<file path="config.mk">
export PLATFORM = ihp-sg13g2
export DESIGN_NAME = fu_matrix_ls_sequencer
export DESIGN_NICKNAME = d
export VERILOG_FILES = /design/src/rtl/fu_matrix_ls_sequencer.sv
export SDC_FILE = /design/constraint.sdc
export NUM_CORES = 1
export LEC_CHECK = 0
export BUFFER_PORTS_ARGS = -buffer_cell sg13g2_buf_4
export CORE_ASPECT_RATIO = 1.1
export CORE_UTILIZATION = 45
export CTS_BUF_LIST = sg13g2_buf_2
export CTS_CLUSTER_SIZE = 4
export DETAILED_ROUTE_END_ITERATION = 8
export PLACE_DENSITY = 0.72
export SLEW_MARGIN = 10
export SYNTH_ARGS = -nofsm -noshare
export SYNTH_HDL_FRONTEND = slang
export SYNTH_SLANG_ARGS = --single-unit
</file>
<file path="constraint.sdc">
create_clock -name CLK -period 5.5 [get_ports CLK]
set_clock_uncertainty 0.1 [all_clocks]
set_input_delay 1.1 -clock CLK [delete_from_list [all_inputs] [get_ports CLK]]
set_output_delay 1.1 -clock CLK [all_outputs]
set_load 0.05 [all_outputs]
</file>
<file path="src/rtl/fu_matrix_ls_sequencer.sv">
// fu_matrix_ls_sequencer: breaks one matrix load/store request into ROWS
// row accesses, handshakes each row with the scratchpad, and then pulses
// mhit back to fu_matrix_ls.
// Optional build macro MLS_SEQ_PERF_EN adds the saturating stall_cycles counter.
module fu_matrix_ls_sequencer #(
    parameter int ROWS     = 4,
    parameter int ADDR_W   = 32,
    parameter int STRIDE_W = 32,
    parameter int RD_W     = 5
) (
    input  logic                    CLK,
    input  logic                    nRST,
    input  logic                    enable,
    input  logic [1:0]              ls_in,
    input  logic [RD_W-1:0]         rd_in,
    input  logic [ADDR_W-1:0]       address_in,
    input  logic [STRIDE_W-1:0]     stride_in,
    output logic                    busy,
    output logic                    mhit,
    output logic                    mem_ren,
    output logic                    mem_wen,
    output logic [ADDR_W-1:0]       mem_addr,
    output logic [RD_W-1:0]         mem_rd,
    output logic [$clog2(ROWS)-1:0] mem_row,
    input  logic                    mem_gnt
`ifdef MLS_SEQ_PERF_EN
    ,
    output logic [31:0]             stall_cycles
`endif
);

    localparam int ROW_W = $clog2(ROWS);

    typedef enum logic [1:0] {
        IDLE  = 2'd0,
        ISSUE = 2'd1,
        DONE  = 2'd2
    } state_t;

    state_t              state, state_nxt;
    logic                is_store;
    logic [RD_W-1:0]     rd_q;
    logic [ADDR_W-1:0]   addr_q;
    logic [ADDR_W-1:0]   stride_q;
    logic [ROW_W-1:0]    row_q;
    logic                accept;
    logic                last_row;

    // Only LOAD (01) and STORE (10) start a request; 00/11 are no-ops.
    assign accept   = enable && (ls_in == 2'b01 || ls_in == 2'b10);
    assign last_row = (row_q == ROW_W'(ROWS - 1));

    // State register.
    always_ff @(posedge CLK or negedge nRST) begin
        if (!nRST) state <= IDLE;
        else       state <= state_nxt;
    end

    // Next-state logic; enable is ignored outside IDLE and mem_gnt outside ISSUE.
    always_comb begin
        state_nxt = state;
        case (state)
            IDLE:    if (accept) state_nxt = ISSUE;
            ISSUE:   if (mem_gnt && last_row) state_nxt = DONE;
            DONE:    state_nxt = IDLE;
            default: state_nxt = IDLE;
        endcase
    end

    // Request latches and the row/address accumulator; the row address is
    // built by repeated addition of the stride, so no multiplier is needed,
    // and it wraps modulo 2^ADDR_W.
    always_ff @(posedge CLK or negedge nRST) begin
        if (!nRST) begin
            is_store <= 1'b0;
            rd_q     <= '0;
            addr_q   <= '0;
            stride_q <= '0;
            row_q    <= '0;
        end else begin
            case (state)
                IDLE: if (accept) begin
                    is_store <= (ls_in == 2'b10);
                    rd_q     <= rd_in;
                    addr_q   <= address_in;
                    stride_q <= ADDR_W'(stride_in);
                    row_q    <= '0;
                end
                ISSUE: if (mem_gnt) begin
                    row_q  <= row_q + ROW_W'(1);
                    addr_q <= addr_q + stride_q;
                end
                default: ;
            endcase
        end
    end

`ifdef MLS_SEQ_PERF_EN
    // Count cycles spent waiting for a grant; saturate and clear only on reset.
    always_ff @(posedge CLK or negedge nRST) begin
        if (!nRST)
            stall_cycles <= '0;
        else if (state == ISSUE && !mem_gnt && stall_cycles != 32'hFFFF_FFFF)
            stall_cycles <= stall_cycles + 32'd1;
    end
`endif

    // Outputs are decoded from registered state, so the request stays stable until granted.
    assign busy     = (state != IDLE);
    assign mhit     = (state == DONE);
    assign mem_ren  = (state == ISSUE) && !is_store;
    assign mem_wen  = (state == ISSUE) &&  is_store;
    assign mem_addr = addr_q;
    assign mem_rd   = rd_q;
    assign mem_row  = row_q;

endmodule

</file>
==> impl_results.md, run 1 <==
* CP Class: input port to flop
* Gr usage total at 8.59%
* Number of max-cap violations at 0
* DR vias at 4611
* Synth Instances at 614
* Post-route clock period utilization at 43.1%
* Syn Nets at 689
* Metal2 Track Usage GR at 23.1%
* Gr busiest metal: Metal2
* HPWL after DPL at 15600 um
* Sequential-to-total area share from yosys stat at 40.0%
* Ys flop type: dfrbpq_1
* Crit. End Element: flop
* Post-CTS sizing at 0
* CTS Sinks at 74
* # port buffers at 117
* Cell Rows at 38
* Syn Area/Cell at 14.7 sq um
* First-pass GRT wire length at 30900 um
* YS warnings at 1
* Max Clk Rate at 0.422 GHz
* Antenna Nets Post-Route at 0
* Io pins at 118
* Postcts setup bufs at 0
* Area Growth Syn to Fin at 18.1%
* Hold Vio Cnt, Final at 0
* Slew headroom at 88.3%
* Max H-tree Level at 4
* ANT cells at 0
* Top cells by area, synth: dfrbpq_1 (40%), o21ai_1 (8.8%), mux2_1 (7.2%)
* Metal3 usage at 12.3%
* Starting Density at 46.7%
* Unique cell type count in the Yosys netlist at 32
* Slew @ Worst Pin at 294 ps
* Routed wire length at 19500 um
* Clk Latency, worst-skew pair at 340 ps
* Slew Limit Fails at 0
* Fin worst setup slack at 3130 ps
* Top cell type's share of synthesized area at 40.0%
* Worst stage delay on the critical path at 210 ps
* Family with the most delay on the worst path: buffers and inverters
* Remaining global-route overflow at 0
* Required @ worst endpoint at 5600 ps
* Setup tns final at 0 ps
* Multiplexer share of the synthesized area at 7.43%
* DP Worst Slack at 2750 ps
* # hold bufs at CTS at 0
* Outcome: finished, violations left
* Count of final setup violators at 0
* CP Launch Type: input port
* Chip Height at 184 um
* CTS root buffer: buf_2
* Compound-cell area share of the yosys netlist at 20.3%
* Reg2Reg Setup Slack at 3250 ps
* Max-fanout violation count at 1
* Area leader, netlist: dfrbpq_1
* Vias per cell at 6.28
* XOR/XNOR Fraction of Synth Area at 5.93%
* RSZ-0062 raised after global routing: false
* Worst-path clk slew at 60 ps
* Crit-path most repeated cell: buf_1
* Layout fillers at 1080
* DRC errors left at 0
* Nets at 805
* Netlist Area Pre-Place at 0.00906 sq mm
* CTS tree: done
* Core area at 0.0194 sq mm
* Drt first pass iters at 4
* Failing checks: fanout limit
* Clock Tree Buf Depth at 2
* DR iter-0 viols at 300
* Simple-gate share of the synthesized area at 18.0%
* Largest family of logic cells by synthesized area: compound AO/OA/AOI/OAI gates
* Vias in the first global route at 4606
* CP max-delay cell: buf_1
* Synthesized flop and latch total at 74
* TAP cells at 0
* Largest net degree at the start of global routing at 17
* Worst hold path type: flop to flop
* Routability Congestion at 0.490
* Period minus WS final at 2370 ps
* Die area at 0.0313 sq mm
* Buf/Inv on CP at 5
* Crit path DAT at 2480 ps
* Routed length per instance at 26.5 um
* Crit-path cells: buf_4, xor2_1, nand3_1, nand2_1, buf_1, buf_1, buf_1, buf_1, o21ai_1, a22oi_1
* Share of layout cells above drive strength 1 at 19.2%
* Maximum fanout along the worst path at 8
* Die width at 170 um
* Metal4 Track Usage GR at 0.144%
* Cts bufs inserted at 17
* Initial antenna violation count at 0
## area by class of cell
| class | count | area [sq um] | share of cell area (%) |
|---|---|---|---|
| flip-flops and latches | 74 | 3630 | 33.9 |
| clock inverters | 6 | 32.7 | 0.305 |
| clock buffers | 17 | 154 | 1.44 |
| multi-input cells | 442 | 4680 | 43.7 |
| inverters | 34 | 185 | 1.73 |
| repair buffers | 161 | 2020 | 18.9 |
## state kept, by name, indices dropped and copies added (netlist names)
| name | cells |
|---|---|
| is_store | 1 |
| mem_addr | 32 |
| mem_rd | 5 |
| mem_row | 2 |
| state | 2 |
| stride_q | 32 |
## metal layers
layer   part of all wire, %  wire (um)
Metal3                   41       7900
Metal5                    0          0
Metal4                  3.6        703
Metal2                   56      10900
## tightest hold or removal path: stages (launching register included)
cell and delay [ps]:
dfrbpq_1 210, nand2_1 40, o21ai_1 40
## worst paths after layout
kind / startpoint / end / depth (start not counted)
worst max-delay path: ls_in[0] / mem_addr[17] / 10
worst min-delay path: mem_addr[20] / mem_addr[20] / 2
worst max register to register: mem_addr[6] / mem_addr[21] / 12
worst min register to register: mem_addr[20] / mem_addr[20] / 2
max in group asynchronous: nRST / mem_addr[17] / 4
min in group asynchronous: nRST / mem_addr[3] / 1
## placed cells by master (no fill, tap or decap)
cell type  instances
buf_4            117
o21ai_1           88
dfrbpq_1          74
nor2_1            48
buf_1             44
inv_1             40
a22oi_1           39
mux2_1            36
nand2_1           33
nand3_1           29
a21oi_1           25
xnor2_1           25
and2_1            19
or2_1             17
buf_2             17
a21o_1            16
xor2_1            12
a221oi_1          10
nor3_1             9
nand4_1            7
nand2b_1           5
nor4_1             4
nor2b_1            3
nand3b_1           3
a21oi_2            3
and3_1             3
nor2_2             2
or3_1              2
or4_1              2
mux2_2             1
nor4_2             1
## stage by stage
stage	hold WS (ps)	instance area (sq um)	utilization, %	std cells
2_1_floorplan	189	9060	-	614
3_3_place_gp	206	10500	54.2	711
3_5_place_dp	205	10500	54.2	711
4_1_cts	220	10700	55.2	734
5_1_grt	238	10700	55.2	734
6_report	221	10700	55.2	734
## synthesized netlist by cell type (5+ instances only)
master	instances
nor3_1	9
nand3_1	29
a22oi_1	39
mux2_1	36
buf_1	44
nor2_1	48
a221oi_1	10
buf_4	7
o21ai_1	88
and2_1	19
buf_2	11
a21oi_1	25
nand2b_1	5
xor2_1	12
nand2_1	33
a21o_1	16
dfrbpq_1	74
nand4_1	7
inv_1	34
or2_1	17
xnor2_1	25
## cells by family (layout without fill, tap and decap cells)
family / Yosys count / count (layout)
DFF: 74 / 74
muxes: 37 / 37
xor gates and xnor gates: 37 / 37
buffers and inverters: 98 / 218
and+or+nand+nor: 187 / 187
AOI/OAI and AO/OA: 181 / 181
Power of run 1 is left out: the tool's default activity adds up to more than one toggle a clock period on the data nets, which glitch-free logic cannot reach.
==> inputs of run 2 (changes only) <==
- clock period: 5.5 -> 2.31 ns (I/O delays scaled with it)
==> impl_results.md, run 2 (synthesis gave the netlist of run 1 again) <==
* Post-route clock period utilization at 92.6%
* # hold bufs at CTS at 0 (unchanged)
* Area taken by flip-flops and latches at 0.00363 sq mm (about the same)
* Io pins at 118 (unchanged)
* CTS Sinks at 74 (unchanged)
* Drt first pass iters at 4 (unchanged)
* CTS tree: done (unchanged)
* Required @ worst endpoint at 2420 ps (was 5600 ps)
* Crit path depth at 14 (was 10)
* Vias in the first global route at 4676 (was 4606)
* Reg2Reg Setup Slack at 170 ps (was 3250 ps)
* Nets at 816 (was 805)
* Worst-path clk slew at 70 ps (was 60 ps)
* Metal3 routed WL at 8360 um (was 7900 um)
* Die width at 170 um (unchanged)
* FF-to-FF End: mem_addr[31] (was mem_addr[21])
* Max H-tree Level at 4 (unchanged)
* Min-Delay Startpoint: ls_in[1] (was mem_addr[20])
* Slew Limit Fails at 0 (unchanged)
* Number of max-cap violations at 0 (unchanged)
* Crit path DAT at 2250 ps (was 2480 ps)
* R2R depth at 14 (was 12)
* Routed wire length at 19900 um (was 19500 um)
* Clk Latency, worst-skew pair at 350 ps (was 340 ps)
* Remaining global-route overflow at 0 (unchanged)
* Antenna Nets Post-Route at 0 (unchanged)
* Clock Tree Buf Depth at 2 (unchanged)
* Metal4 WL at 513 um (was 703 um)
* Initial antenna violation count at 0 (unchanged)
* Max-fanout violation count at 1 (unchanged)
* Worst stage delay on the critical path at 250 ps (was 210 ps)
* # port buffers at 117 (unchanged)
* First-pass GRT wire length at 31300 um (was 30900 um)
* Failing checks: fanout limit (unchanged)
* Hold path endpoint: is_store (was mem_addr[20])
* Share of layout cells above drive strength 1 at 19.9% (was 19.2%)
* DRC errors left at 0 (unchanged)
* CP Launch Type: flop (was input port)
* Routed length per instance at 26.7 um (was 26.5 um)
* Slew headroom at 88.8% (was 88.3%)
* Commonest cells after routing, fill and taps aside: buf_4 (119), o21ai_1 (88), dfrbpq_1 (72), buf_1 (51), nor2_1 (48) (was buf_4 (117), o21ai_1 (88), dfrbpq_1 (74), nor2_1 (48), buf_1 (44))
* Vias per cell at 6.25 (was 6.28)
* Maximum fanout along the worst path at 5 (was 8)
* DR iter-0 viols at 316 (was 300)
* Reg-to-Reg Start: mem_addr[1] (was mem_addr[6])
* Buf/Inv on CP at 2 (was 5)
* Chip Height at 184 um (unchanged)
* Final Util at 55.8% (was 55.2%)
* RSZ-0062 raised after global routing: false (unchanged)
* Routability Congestion at 0.503 (was 0.490)
* Setup tns final at 0 ps (unchanged)
* Crit-path cells: a22oi_1, o21ai_1, nand4_1, buf_4, a21o_1, nand4_1, buf_4, nand4_1, nand3_1, a21o_1, a21oi_1, nor2_1, o21ai_1, a221oi_1 (was buf_4, xor2_1, nand3_1, nand2_1, buf_1, buf_1, buf_1, buf_1, o21ai_1, a22oi_1)
* Period minus WS final at 2140 ps
* DRT Metal2 WL at 11000 um (was 10900 um)
* Worst hold path type: input port to flop (was flop to flop)
* CTS root buffer: buf_2 (unchanged)
* DR vias at 4655 (was 4611)
* Crit. End Element: flop (unchanged)
* Core area at 0.0194 sq mm (unchanged)
* Max Clk Rate at 0.468 GHz
* Gr usage total at 8.74% (was 8.59%)
* Starting Density at 46.7% (unchanged)
* Largest net degree at the start of global routing at 17 (unchanged)
* TAP cells at 0 (unchanged)
* Most common cell after layout, fill and taps aside: buf_4 (unchanged)
* Count of final setup violators at 0 (unchanged)
* Multi-input logic area at 0.00468 sq mm (about the same)
* Hold Vio Cnt, Final at 0 (unchanged)
* CP Class: flop to flop (was input port to flop)
* HPWL after DPL at 16000 um (was 15600 um)
* Cts bufs inserted at 17 (unchanged)
* Slew @ Worst Pin at 281 ps (was 294 ps)
* ANT cells at 0 (unchanged)
* Area Growth Syn to Fin at 19.3% (was 18.1%)
* Family with the most delay on the worst path: compound AO/OA/AOI/OAI gates (was buffers and inverters)
* Die area at 0.0313 sq mm (unchanged)
* CP max-delay cell: dfrbpq_1 (was buf_1)
* Worst Hold Path Cells at 3 (was 2)
* Layout fillers at 1088 (was 1080)
* Crit-path most repeated cell: nand4_1 (was buf_1)
* Cell Rows at 38 (unchanged)
* Outcome: finished, violations left (unchanged)
==> run 2: final cells by class <==
| class | instances | area share [%] |
|---|---|---|
| clock buffers | 17 | 1.43 |
| inverters | 34 | 1.71 |
| repair buffers | 172 | 19.6 |
| clock inverters | 6 | 0.302 |
| multi-input cells | 442 | 43.4 |
| flip-flops and latches | 74 | 33.6 |
==> run 2: how the worst max path moves through the flow <==
stage | startpoint | endpoint | slack [ps]
after global routing | stride_q[9] | mem_addr[31] | 1
final | mem_addr[1] | mem_addr[31] | 170
after global placement | stride_q[4] | mem_addr[31] | 220
after CTS | stride_q[6] | mem_addr[31] | 110
after floorplan | mem_addr[10] | mem_addr[21] | 250
after detailed placement | stride_q[4] | mem_addr[31] | 120
==> run 2: metal layers <==
metal	part of all wire (%)	GRT usage (%)
Metal5	0	0
Metal4	2.6	0
Metal3	42	13.0
Metal2	55	23.0
==> run 2: per-stage QoR <==
| stage | instances | setup slack (ps) | hold slack [ps] | cell area [sq um] |
|---|---|---|---|---|
| CTS | 742 | 112 | 171 | 10800 |
| detailed placement | 719 | 120 | 215 | 10600 |
| global placement | 719 | 224 | 212 | 10600 |
| finish | 745 | 171 | 193 | 10800 |
| global route | 745 | 1.13 | 115 | 10800 |
| floorplan | 614 | 251 | 189 | 9060 |
==> run 2: worst register-to-register path, stage by stage, from the launching register on <==
cell	delay (ps)
dfrbpq_1	250
a22oi_1	110
o21ai_1	200
nand4_1	170
buf_4	120
a21o_1	130
nand4_1	50
buf_4	110
nand4_1	110
nand3_1	110
a21o_1	150
a21oi_1	100
nor2_1	90
o21ai_1	90
a221oi_1	120
==> run 2: repair_timing <==
action,in CTS,in global routing
setup endpoints to repair,0,8
setup buffers,0,3
resized for setup,0,3
Power of run 2 is left out for the same reason.
